**src/rtl/mem_pkg.sv**
```systemverilog
// Shared types and constants for the memory-bus arbiter slice.
package mem_pkg;

  typedef enum logic [1:0] {
    IDLE,
    BUSY,
    RESP
  } arb_state_t;

  localparam logic       PORT_CPU  = 1'b0;
  localparam logic       PORT_DBG  = 1'b1;
  localparam logic [1:0] WORD_MASK = 2'b11;

  // One-hot acknowledge vector for a port id.
  function automatic logic [1:0] port_bit(input logic id);
    return (id == PORT_DBG) ? 2'b10 : 2'b01;
  endfunction

endpackage

```
**src/rtl/mem_arbiter_rr_pick.sv**
```systemverilog
// Combinational two-way round-robin selector: on a tie the port that was not
// granted last wins.
module rr_pick
  import mem_pkg::*;
(
  input  logic [1:0] req,
  input  logic       last_grant,
  output logic       grant_valid,
  output logic       grant_id
);

  always_comb begin
    grant_valid = |req;
    grant_id    = PORT_CPU;
    if (req[PORT_CPU] && req[PORT_DBG])
      grant_id = ~last_grant;
    else if (req[PORT_DBG])
      grant_id = PORT_DBG;
  end

endmodule

```
**src/rtl/mem_arbiter.sv**
```systemverilog
// Two-port arbiter/sequencer for the shared memory bus: grants one requester,
// strobes memory until ready or timeout, and returns ack/err/rdata.
module mem_arbiter
  import mem_pkg::*;
#(
  parameter int unsigned TIMEOUT = 255
) (
  input  logic        clk,
  input  logic        rst,
  input  logic [1:0]  req,
  input  logic [1:0]  we,
  input  logic [31:0] addr0,
  input  logic [31:0] addr1,
  input  logic [31:0] wdata0,
  input  logic [31:0] wdata1,
  output logic [1:0]  ack,
  output logic        err,
  output logic [31:0] rdata,
  output logic        mem_en,
  output logic        mem_we,
  output logic [31:0] mem_addr,
  output logic [31:0] mem_wdata,
  input  logic [31:0] mem_rdata,
  input  logic        mem_ready,
  output logic        bus_error
);

  arb_state_t  state, state_nxt;
  logic        grant_valid, grant_id;
  logic        last_grant, cur_id, cur_we;
  logic [15:0] cnt;
  logic [31:0] cur_addr, cur_wdata;
  logic [31:0] sel_addr, sel_wdata;
  logic        sel_we, misaligned, timed_out;

  rr_pick u_pick (
    .req        (req),
    .last_grant (last_grant),
    .grant_valid(grant_valid),
    .grant_id   (grant_id)
  );

  assign sel_addr   = (grant_id == PORT_DBG) ? addr1  : addr0;
  assign sel_wdata  = (grant_id == PORT_DBG) ? wdata1 : wdata0;
  assign sel_we     = we[grant_id];
  assign misaligned = |(sel_addr[1:0] & WORD_MASK);
  assign timed_out  = (cnt == 16'(TIMEOUT - 1));

  // cur_addr/cur_wdata load only on aligned grants, so they double as the
  // registered mem_addr/mem_wdata that must hold their value outside BUSY.
  assign mem_addr  = cur_addr;
  assign mem_wdata = cur_wdata;

  always_ff @(posedge clk or negedge rst) begin
    if (!rst) state <= IDLE;
    else      state <= state_nxt;
  end

  always_comb begin
    state_nxt = state;
    case (state)
      IDLE: if (grant_valid) state_nxt = misaligned ? RESP : BUSY;
      BUSY: if (mem_ready || timed_out) state_nxt = RESP;
      RESP: state_nxt = IDLE;
      default: state_nxt = IDLE;
    endcase
  end

  always_ff @(posedge clk or negedge rst) begin
    if (!rst) begin
      last_grant <= PORT_DBG;
      cur_id     <= PORT_CPU;
      cur_we     <= 1'b0;
      cur_addr   <= '0;
      cur_wdata  <= '0;
      cnt        <= '0;
      ack        <= '0;
      err        <= 1'b0;
      rdata      <= '0;
      mem_en     <= 1'b0;
      mem_we     <= 1'b0;
      bus_error  <= 1'b0;
    end else begin
      case (state)
        IDLE: begin
          if (grant_valid) begin
            cur_id     <= grant_id;
            last_grant <= grant_id;
            cur_we     <= sel_we;
            cnt        <= '0;
            if (misaligned) begin
              ack   <= port_bit(grant_id);
              err   <= 1'b1;
              rdata <= '0;
            end else begin
              cur_addr  <= sel_addr;
              cur_wdata <= sel_wdata;
              mem_en    <= 1'b1;
              mem_we    <= sel_we;
            end
          end
        end
        BUSY: begin
          // Ready has priority over a timeout expiring on the same edge.
          if (mem_ready) begin
            ack    <= port_bit(cur_id);
            err    <= 1'b0;
            rdata  <= cur_we ? '0 : mem_rdata;
            mem_en <= 1'b0;
            mem_we <= 1'b0;
          end else if (timed_out) begin
            ack    <= port_bit(cur_id);
            err    <= 1'b1;
            rdata  <= '0;
            mem_en <= 1'b0;
            mem_we <= 1'b0;
          end else begin
            cnt <= cnt + 16'd1;
          end
        end
        RESP: begin
          ack   <= '0;
          err   <= 1'b0;
          rdata <= '0;
          if (err) bus_error <= 1'b1;
        end
        default: begin
          ack    <= '0;
          err    <= 1'b0;
          rdata  <= '0;
          mem_en <= 1'b0;
          mem_we <= 1'b0;
        end
      endcase
    end
  end

endmodule

```
**config.mk**
```make
export PLATFORM = ihp-sg13g2
export DESIGN_NAME = mem_arbiter
export DESIGN_NICKNAME = d
export VERILOG_FILES = /design/src/rtl/mem_pkg.sv /design/src/rtl/mem_arbiter_rr_pick.sv /design/src/rtl/mem_arbiter.sv
export SDC_FILE = /design/constraint.sdc
export NUM_CORES = 1
export LEC_CHECK = 0
export ABC_AREA = 1
export BUFFER_PORTS_ARGS = -buffer_cell sg13g2_buf_4
export CORE_UTILIZATION = 43
export CTS_BUF_LIST = sg13g2_buf_4 sg13g2_buf_8
export CTS_CLUSTER_SIZE = 8
export DETAILED_ROUTE_END_ITERATION = 8
export PLACE_DENSITY = 0.75
export SLEW_MARGIN = 5
export SYNTH_ARGS = -nofsm -noshare
export SYNTH_HDL_FRONTEND = slang
export SYNTH_HIERARCHICAL = 1
export SYNTH_SLANG_ARGS = --single-unit
```
**constraint.sdc**
```tcl
create_clock -name clk -period 1.3 [get_ports clk]
set_input_delay 0.26 -clock clk [delete_from_list [all_inputs] [get_ports clk]]
set_output_delay 0.26 -clock clk [all_outputs]
set_load 0.02 [all_outputs]
```
==> results_dict.tcl, run 1 <==
set metrics [dict create \
    ys.flop_type "dfrbpq_1" \
    wl_per_cell_microns 26.2 \
    pwr-share-seq 0.459 \
    cts_tree "done" \
    drv_fanout 1 \
    report.final.slew_viol_count 0 \
    startpoint_type "flop" \
    hold_violations 0 \
    tightest_slew_ns 0.278 \
    p_comb_frac 0.279 \
    dieArea_sq_mm 0.0368 \
    tns_ns 0 \
    finalClockSkew_ns 0.00786 \
    root_buffer "buf_8" \
    p_sw_mw 3.84 \
    fmax_ghz 0.836 \
    io_pins 269 \
    fp-row-count 41 \
    netlist_area_sq_mm 0.0106 \
    drt-total-wl_microns 27600 \
    grt_pass1_vias 5880 \
    cp.required_ns 1.47 \
    hold_path.class "in2reg" \
    synth_nets 821 \
    drt_first_pass_iters 4 \
    area_delta_synth_final_pct 57.6 \
    num-fill-cells 1158 \
    crit_type "reg2reg" \
    leakage_nw 637 \
    dr_wl_metal4_microns 628 \
    numCtsBuffers 49 \
    core_area_sq_mm 0.0243 \
    vdd_drop_max_mv 10.3 \
    gp_congestion 0.622 \
    drive_above_1_share 0.404 \
    fin_ws_ns 0.104 \
    port_buffers 268 \
    mostFrequentLayoutCells "276 x buf_4, 118 x dfrbpq_1, 103 x o21ai_1" \
    synthCells 654 \
    path_clk_slew_ns 0.02 \
    clkLatencyLatePin_ns 0.30 \
    hpwl_microns 22800 \
    internal-power_mw 11.5 \
    timing.final.crit_share 0.920 \
    synth.distinct_cells 26 \
    yosys_register_bits 123 \
    avgSynthCellArea_sq_um 16.2 \
    antenna_cells 0 \
    fin_cells 1055 \
    placed_cells 997 \
    path_depth 11 \
    critPathBufInv 4 \
    seq_area_frac_synth 0.570 \
    rsz0062_at_grt "true" \
    die_h_microns 192 \
    htreeDepth 5 \
    cp_max_fo 8 \
    layout.nets 1219 \
    dp_slack_ns -0.0840 \
    ys_warn_count 4 \
    grt_pass1_wl_microns 41600 \
    final_common_cell "buf_4" \
    cpLargestDelayFamily "simple AND/OR/NAND/NOR gates" \
    wl_metal3_microns 11400 \
    final_util 0.687 \
    metal2_length_microns 15600 \
    crit_chain "inv_1 -> a21oi_2 -> inv_2 -> nor3_2 -> or2_1 -> nand2_2 -> nor2_2 -> buf_8 -> buf_1 -> nor2_1 -> a21oi_1" \
    p_clk_frac 0.262 \
    endpoint_kind "flop" \
    track_usage 0.101 \
    critPathMaxStageDelay_ns 0.18 \
    whs_path_depth 3 \
    drv_cap 0 \
    gr-total-overflow 0 \
    power.total_mw 15.3 \
    hold_buffers 0 \
    die_w_microns 192 \
    drc 0 \
    status "finished with violations" \
    antenna_found_initial 0 \
    top_layer "Metal4" \
    power_density_mw_per_mm2 919 \
    detail-route-antenna-nets 0 \
    clockBufferDepth 3 \
    initial_utilization 0.436 \
    p_sw_frac 0.251 \
    taps 0 \
    setup_viol 0 \
    period_needed_ns 1.20 \
    failed_checks "max-fanout violations" \
    crit_arrival_ns 1.37 \
    first_iter_violations 261 \
    via_per_inst 5.27 \
    max_slew_margin 0.889 \
    vias 5556 \
    reg2reg_depth 11 \
    cts_sinks 123 \
    grt_max_degree 17 \
    crit_slowest_cell "dfrbpq_1" \
]
[power by group through the flow]
stage | combinational [mW] | sequential (mW) | clock (mW)
CTS | 4.23 | 7.03 | 4.06
floorplan | 1.40 | 7.51 | 0
detailed placement | 4.23 | 7.04 | 0
global placement | 4.15 | 7.03 | 0
finish | 4.27 | 7.02 | 4.01
global route | 4.64 | 7.11 | 4.24
[Yosys cell counts (2+ instances only)]
library cell  instances  share of area
dfrbpq_1            123           0.57
o21ai_1             103          0.088
nor2_1               88          0.060
a21oi_1              79          0.068
nand2b_1             66          0.057
inv_1                60          0.031
buf_1                32          0.022
nand2_1              30          0.021
nand2_2              28          0.029
nand3_1              11         0.0094
nor3_1                7         0.0060
nor2_2                4         0.0041
nor2b_1               4         0.0034
buf_16                3          0.013
a22oi_1               2         0.0021
inv_2                 2         0.0014
inv_4                 2         0.0021
nand3b_1              2         0.0024
[final cells by class]
| class | count | area (sq um) | share of cell area |
|---|---|---|---|
| flip-flops and latches | 123 | 6030 | 0.362 |
| repair buffers | 384 | 5240 | 0.315 |
| multi-input cells | 430 | 3820 | 0.230 |
| clock buffers | 49 | 1160 | 0.0694 |
| inverters | 64 | 370 | 0.0222 |
| clock inverters | 5 | 27.2 | 0.00163 |
[worst paths after layout]
check,start,endpoint,slack [ns]
worst max-delay path,last_grant,mem_addr[29],0.10
worst min-delay path,mem_rdata[2],rdata[2],0.13
worst max register to register,last_grant,mem_addr[29],0.10
worst min register to register,mem_addr[0],mem_addr[0],0.27
max in group asynchronous,rst,mem_addr[26],0.64
min in group asynchronous,rst,mem_wdata[28],0.32
[per-layer routing]
metal / GRT usage / vias up
Metal1: - / 3027
Metal2: 0.263 / 2451
Metal3: 0.153 / 78
Metal4: 0.00206 / 0
Metal5: 0 / -
[worst min-delay path, cell delays in order]
cell and delay [ns]:
buf_4 0.06, inv_1 0.03, o21ai_1 0.05
[cell families (layout without fill, tap and decap cells)]
logic type	Yosys count	after routing	synth area share
simple gates	244	244	0.197
compound gates	186	186	0.161
flops	123	123	0.570
buf+inv	101	502	0.0723
[metrics by stage]
stage	hold slack [ns]	area (sq um)
floorplan	0.265	10600
global placement	0.272	15300
detailed placement	0.270	15300
CTS	0.117	16500
global route	0.102	16700
finish	0.132	16700
[registers in the layout, indices dropped and copies added (netlist names)]
register    cells
ack             2
bus_error       1
cnt            16
cur_id          1
cur_we          1
err             1
last_grant      1
mem_addr       32
mem_en          1
mem_wdata      32
mem_we          1
rdata          32
state           2
[repair_timing]
item                                    CTS  global route
resized for setup                         0            31
endpoints found under the setup margin    0            97
setup buffers                             0             4
hold endpoints to repair                  0             0
Power figures use the tool's default switching activity.
==> run 2, diff against run 1 <==
--- a/config.mk
+++ b/config.mk
@@ -7,13 +7,15 @@
 export LEC_CHECK = 0
 export ABC_AREA = 1
 export BUFFER_PORTS_ARGS = -buffer_cell sg13g2_buf_4
-export CORE_UTILIZATION = 43
+export CELL_PAD_IN_SITES_DETAIL_PLACEMENT = 1
+export CELL_PAD_IN_SITES_GLOBAL_PLACEMENT = 1
+export CORE_UTILIZATION = 35
 export CTS_BUF_LIST = sg13g2_buf_4 sg13g2_buf_8
 export CTS_CLUSTER_SIZE = 8
 export DETAILED_ROUTE_END_ITERATION = 8
-export PLACE_DENSITY = 0.75
+export PLACE_DENSITY = 0.79
+export SETUP_SLACK_MARGIN = 0.1
 export SLEW_MARGIN = 5
 export SYNTH_ARGS = -nofsm -noshare
 export SYNTH_HDL_FRONTEND = slang
-export SYNTH_HIERARCHICAL = 1
 export SYNTH_SLANG_ARGS = --single-unit
==> run 2 against run 1 <==
Compared with the run above:
- the run still ends with max-fanout violations unresolved
- cell count increased by 3.5%
- sequential power increased by 1%
- via count increased by 4.4%
- non-clock buffer count increased by 31
- worst hold slack got worse by 0.00071 ns
- first-iteration DRC count decreased by 7.3%
- highest routed layer unchanged
- power increased by 6.0%
- critical endpoint is now mem_addr[20]
- global-route usage decreased by 0.91 points
- sequential share of layout area decreased by 2.6 points
- die area increased by 20%
==> results_dict.tcl, run 2 <==
set metrics [dict create \
    status "finished with violations" \
    failed_checks "max-fanout violations" \
    netlist_area_sq_mm 0.0107 \
    tns_ns 0 \
    synth_top_area_frac 0.562 \
    clockBufferDepth 3 \
    hpwl_microns 24800 \
    grt_pass1_vias 6423 \
    final_common_cell "buf_4" \
    dieArea_sq_mm 0.0441 \
    metal2_usage 0.227 \
    grt_pass1_wl_microns 46200 \
    drc 0 \
    crit_arrival_ns 1.40 \
    tightest_slew_ns 0.240 \
    cts_tree "done" \
    ys.flop_type "dfrbpq_1" \
    metal3_usage 0.149 \
    via_per_inst 5.31 \
    cp_max_fo 8 \
    die_w_microns 210 \
    htreeDepth 5 \
    reg2reg_depth 11 \
    min_from "mem_rdata[14]" \
    avgSynthCellArea_sq_um 16.3 \
    synth_area_leaders "dfrbpq_1 56%, nand2_2 6.4%, a21oi_1 6.3%" \
    power.total_mw 16.2 \
    area_delta_synth_final_pct 67.4 \
    netlist_top_cells_count "123 x dfrbpq_1, 91 x nor2_1, 75 x a21oi_1" \
    startpoint_type "flop" \
    busiest_layer "Metal2" \
    vias 5803 \
    path_clk_slew_ns 0.02 \
    antenna_cells 0 \
    max_slew_margin 0.904 \
    detail-route-antenna-nets 0 \
    initial_utilization 0.361 \
    critPathMaxStageDelay_ns 0.18 \
    grt_max_degree 17 \
    first_iter_violations 242 \
    numCtsBuffers 49 \
    drv_fanout 1 \
    core_area_sq_mm 0.0297 \
    port_buffers 268 \
    drt-total-wl_microns 31700 \
    crit_chain "inv_2 -> a21oi_2 -> nand2b_1 -> o21ai_1 -> nand2_2 -> nor2_2 -> buf_8 -> buf_16 -> buf_16 -> nor2_2 -> a21oi_2" \
    antenna_found_initial 0 \
    synth.distinct_cells 22 \
    crit_type "reg2reg" \
    drive_above_1_share 0.511 \
    hold_buffers 0 \
    cts_sinks 123 \
    synthCells 657 \
    rsz0062_at_grt "true" \
    ys_warn_count 1 \
    cp.required_ns 1.47 \
    mostFrequentLayoutCells "275 x buf_4, 119 x dfrbpq_1, 87 x buf_1" \
    power_density_mw_per_mm2 904 \
    layout.nets 1255 \
    hold_violations 0 \
    yosysMostFrequentCell "dfrbpq_1" \
    taps 0 \
    yosys_register_bits 123 \
    leakage_nw 810 \
    hold_path.class "in2reg" \
    setup_viol 0 \
    reg2reg_slack_ns 0.07 \
    drv_cap 0 \
    crit_slowest_cell "dfrbpq_1" \
    clkLatencyLatePin_ns 0.30 \
    root_buffer "buf_8" \
    reg2reg_from "last_grant" \
    track_usage 0.0923 \
    timing.final.crit_share 0.947 \
    grt_util_metal4 0.000600 \
    io_pins 269 \
    drt_first_pass_iters 4 \
    die_h_microns 210 \
    fmax_ghz 0.812 \
    synth_top_area_cell "dfrbpq_1" \
    synth_nets 824 \
    period_needed_ns 1.23 \
    endpoint_kind "flop" \
    report.final.slew_viol_count 0 \
    vdd_drop_max_mv 12.8 \
    fp-row-count 45 \
    gp_congestion 0.608 \
    min_to "rdata[14]" \
    whs_path_depth 3 \
    wl_per_cell_microns 29.0 \
    seq_area_frac_synth 0.562 \
    finalClockSkew_ns 0.00748 \
    final_util 0.604 \
    gr-total-overflow 0 \
    worstReg2RegEnd "mem_addr[20]" \
]
## run 2: changes by cell type in the layout (fill, tap and decap cells not counted), sizes merged, moves of 2 or more
cell    change
a21oi       -4
buf        +31
inv        -30
mux2        +2
nand2      +71
nand3       +3
nand3b      -2
nor2        +2
nor2b       +3
nor3        -3
o21ai      -31
## run 2: layer usage
layer	up-vias	wire, microns
Metal5	-	0
Metal4	0	271
Metal3	40	13800
Metal2	2660	17600
Metal1	3103	-
## run 2: critical path: cells and delay by family, from the launching register on
kind | cells | cell delay (ns)
AOI/OAI and AO/OA | 3 | 0.32
buffers and inverters | 4 | 0.32
and+or+nand+nor | 4 | 0.27
DFF | 1 | 0.18
## run 2: worst max path at each step
| stage | startpoint | depth (start not counted) | endpoint | slack, ns |
|---|---|---|---|---|
| 6_report | last_grant | 11 | mem_addr[20] | 0.07 |
| 2_1_floorplan | state[1] | 13 | err | -0.03 |
| 3_3_place_gp | req[1] | 10 | mem_wdata[0] | -0.07 |
| 3_5_place_dp | req[1] | 11 | mem_addr[22] | -0.17 |
| 5_1_grt | state[0] | 10 | cnt[15] | -0.03 |
| 4_1_cts | last_grant | 11 | mem_wdata[1] | 0.09 |
## run 2: power by group
| part | total, mW | switching (mW) | internal, mW |
|---|---|---|---|
| Sequential | 7.11 | 0.509 | 6.60 |
| Clock | 4.05 | 1.29 | 2.76 |
| Combinational | 5.07 | 2.51 | 2.55 |
## run 2: logic make-up after synthesis
group / after synthesis / synth area share
AO/OA/AOI/OAI: 149 / 0.127
flip-flops: 123 / 0.562
multiplexers: 2 / 0.00338
AND/OR/NAND/NOR: 315 / 0.251
buffers and inverters: 68 / 0.0569
## run 2: timing repair
action	CTS	global route
pin swaps	8	16
setup buffers	7	17
setup endpoints to repair	106	119
gates resized for setup	21	135
## run 2: layout make-up
class | count | area [sq um]
clock buffers | 49 | 1160
inverters | 33 | 220
fillers | 1906 | 11800
repair buffers | 415 | 5970
multi-input cells | 466 | 4540
clock inverters | 6 | 32.7
flip-flops and latches | 123 | 6030
## run 2: stage by stage
stage	std cells	setup slack [ns]	instance area, sq um	hold slack (ns)
after detailed placement	1013	-0.171	15500	0.271
after global routing	1092	-0.0326	17900	0.101
after CTS	1075	0.0890	16900	0.109
after floorplan	657	-0.0309	10800	0.264
after global placement	1011	-0.0718	15500	0.270
final	1092	0.0683	17900	0.131
==> run 3, diff against run 2 <==
--- a/config.mk
+++ b/config.mk
@@ -5,15 +5,14 @@
 export SDC_FILE = /design/constraint.sdc
 export NUM_CORES = 1
 export LEC_CHECK = 0
-export ABC_AREA = 1
 export BUFFER_PORTS_ARGS = -buffer_cell sg13g2_buf_4
 export CELL_PAD_IN_SITES_DETAIL_PLACEMENT = 1
 export CELL_PAD_IN_SITES_GLOBAL_PLACEMENT = 1
-export CORE_UTILIZATION = 35
+export CORE_UTILIZATION = 36
 export CTS_BUF_LIST = sg13g2_buf_4 sg13g2_buf_8
 export CTS_CLUSTER_SIZE = 8
 export DETAILED_ROUTE_END_ITERATION = 8
-export PLACE_DENSITY = 0.79
+export PLACE_DENSITY = 0.78
 export SETUP_SLACK_MARGIN = 0.1
 export SLEW_MARGIN = 5
 export SYNTH_ARGS = -nofsm -noshare
==> run 3 against run 2 <==
Compared with the run above:
- the run still ends with max-fanout violations unresolved
- largest cell class unchanged
- combinational power down 13%
- register-to-register slack got worse by 0.02 ns
- utilization fell by 1.0 points
- worst setup slack got worse by 0.024 ns
- flip-flop and latch count is the same
- routed wire length decreased by 9.4%
==> results_dict.tcl, run 3 <==
set metrics [dict create \
    status "finished with violations" \
    failed_checks "max-fanout violations" \
    synth_area_leaders "dfrbpq_1 58%, mux2_1 22%, a21o_1 4.1%" \
    endpoint_kind "flop" \
    hpwl_microns 23000 \
    tightest_slew_ns 0.292 \
    synth_top_area_cell "dfrbpq_1" \
    drc 0 \
    netlist_area_sq_mm 0.0104 \
    rsz0062_at_grt "true" \
    initial_utilization 0.370 \
    stdcell_area_sq_mm 0.0167 \
    clockBufferDepth 3 \
    grt_pass1_vias 5480 \
    grt_max_degree 17 \
    wl_per_cell_microns 33.4 \
    drv_cap 0 \
    detail-route-antenna-nets 0 \
    drive_above_1_share 0.444 \
    reg2reg_depth 7 \
    placed_cell_area_sq_mm 0.0151 \
    vias 4790 \
    drt-total-wl_microns 28700 \
    synthCells 459 \
    mostFrequentLayoutCells "274 x buf_4, 128 x mux2_1, 119 x dfrbpq_1" \
    timing.final.crit_share 0.966 \
    core_area_sq_mm 0.0282 \
    yosysMostFrequentCell "mux2_1" \
    gp_congestion 0.652 \
    drt_first_pass_iters 4 \
    p_comb_frac 0.281 \
    area_delta_synth_final_pct 60.6 \
    hold_path.class "in2async" \
    synth_nets 626 \
    avgSynthCellArea_sq_um 22.7 \
    power.total_mw 15.7 \
    taps 0 \
    io_pins 269 \
    antenna_cells 0 \
    p_sw_mw 3.62 \
    cts_tree "done" \
    hold_slack_ns 0.178 \
    layout.nets 1022 \
    root_buffer "buf_8" \
    netlist_top_cells_count "128 x mux2_1, 123 x dfrbpq_1, 34 x a21o_1, 34 x and2_1, 27 x nor2_1" \
    gr-total-overflow 0 \
    startpoint_type "flop" \
    seq_area_frac_synth 0.578 \
    hold_violations 0 \
    clkLatencyLatePin_ns 0.30 \
    report.final.slew_viol_count 0 \
    cp_max_fo 5 \
    synth_top_area_frac 0.578 \
    fp-row-count 44 \
    ys.flop_type "dfrbpq_1" \
    cp.required_ns 1.48 \
    vdd_drop_max_mv 9.80 \
    p_clk_frac 0.259 \
    grt_pass1_wl_microns 41800 \
    max_slew_margin 0.883 \
    drv_fanout 1 \
    htreeDepth 5 \
    crit_arrival_ns 1.44 \
    synth.distinct_cells 29 \
    hold_buffers 0 \
    crit_type "reg2reg" \
    p_sw_frac 0.231 \
    antenna_found_initial 0 \
    leakage_nw 807 \
    fmax_ghz 0.796 \
    yosys_register_bits 123 \
    power_density_mw_per_mm2 939 \
    final_common_cell "buf_4" \
    setup_viol 0 \
    ys_warn_count 1 \
    internal-power_mw 12.1 \
    cts_sinks 123 \
    port_buffers 268 \
    dieArea_sq_mm 0.0421 \
    period_needed_ns 1.26 \
    die_w_microns 205 \
    die_h_microns 205 \
    first_iter_violations 151 \
    track_usage 0.0890 \
    numCtsBuffers 49 \
    path_clk_slew_ns 0.02 \
    finalClockSkew_ns 0.00467 \
    pwr-share-seq 0.460 \
    via_per_inst 5.58 \
]
==> run 3: cell types whose count changed after synthesis, moves of 9 or more <==
cell,before,now
inv_1,29,10
nor2_1,91,27
nand2_1,66,9
and2_1,1,34
nand2b_1,65,4
xnor2_1,0,9
a21o_1,0,34
mux2_1,2,128
nand2_2,63,0
o21ai_1,72,9
a21oi_1,75,3
==> run 3: area by class of cell <==
class	instances	area, sq um
fill	1671	11400
sequential	123	6030
timing repair buffer	372	5320
multi-input combinational	299	4140
clock buffer	49	1160
inverter	10	54.4
clock inverter	5	27.2
==> run 3: per-stage QoR <==
step	utilization	setup TNS, ns	instances	worst slack [ns]
4_1_cts	0.581	0	846	0.0512
3_3_place_gp	0.534	-3.39	784	-0.0748
2_1_floorplan	-	0	459	0.0892
3_5_place_dp	0.534	-7.86	786	-0.151
6_report	0.594	0	858	0.0443
5_1_grt	0.594	-1.36	858	-0.0637
==> run 3: worst paths after layout <==
kind / from / end / slack (ns)
setup reg to reg: cnt[7] / ack[1] / 0.04
setup / recovery: cnt[7] / ack[1] / 0.04
hold / removal: rst / mem_wdata[27] / 0.18
max in group asynchronous: rst / mem_wdata[28] / 0.70
min in group clk: mem_rdata[31] / rdata[31] / 0.19
hold reg to reg: mem_addr[1] / mem_addr[1] / 0.28
==> run 3: cell families (layout without fill, tap and decap cells) <==
logic type | count (synthesis) | after routing | synth area share
AO/OA/AOI/OAI | 48 | 48 | 0.0543
XOR/XNOR | 15 | 15 | 0.0209
buffers and inverters | 37 | 436 | 0.0310
flip-flops | 123 | 123 | 0.578
multiplexers | 128 | 128 | 0.223
AND/OR/NAND/NOR | 108 | 108 | 0.0925
==> run 3: worst max-delay path: stages, from the launching register on <==
cell and delay, ns:
dfrbpq_2 0.18, and4_1 0.18, nand4_1 0.14, o21ai_1 0.18
o21ai_1 0.10, buf_4 0.12, buf_4 0.09, mux2_1 0.13
==> run 3: power by group through the flow <==
| stage | clock, mW | sequential (mW) | combinational, mW |
|---|---|---|---|
| 2_1_floorplan | 0 | 7.71 | 1.41 |
| 3_5_place_dp | 0 | 7.25 | 4.28 |
| 4_1_cts | 4.11 | 7.25 | 4.32 |
| 5_1_grt | 4.31 | 7.34 | 4.67 |
| 3_3_place_gp | 0 | 7.23 | 4.18 |
| 6_report | 4.06 | 7.23 | 4.42 |
==> run 3: layer usage <==
layer / global-route usage / wire length (microns)
Metal3: 0.152 / 13700
Metal2: 0.209 / 14700
Metal4: 0 / 339
Metal5: 0 / 0
==> run 3: timing repair <==
action,in CTS,in global routing
setup endpoints to repair,87,88
resized for setup,18,26
gates cloned,0,0
pin swaps,22,18
setup buffers,6,12
endpoints found under the hold margin,0,0
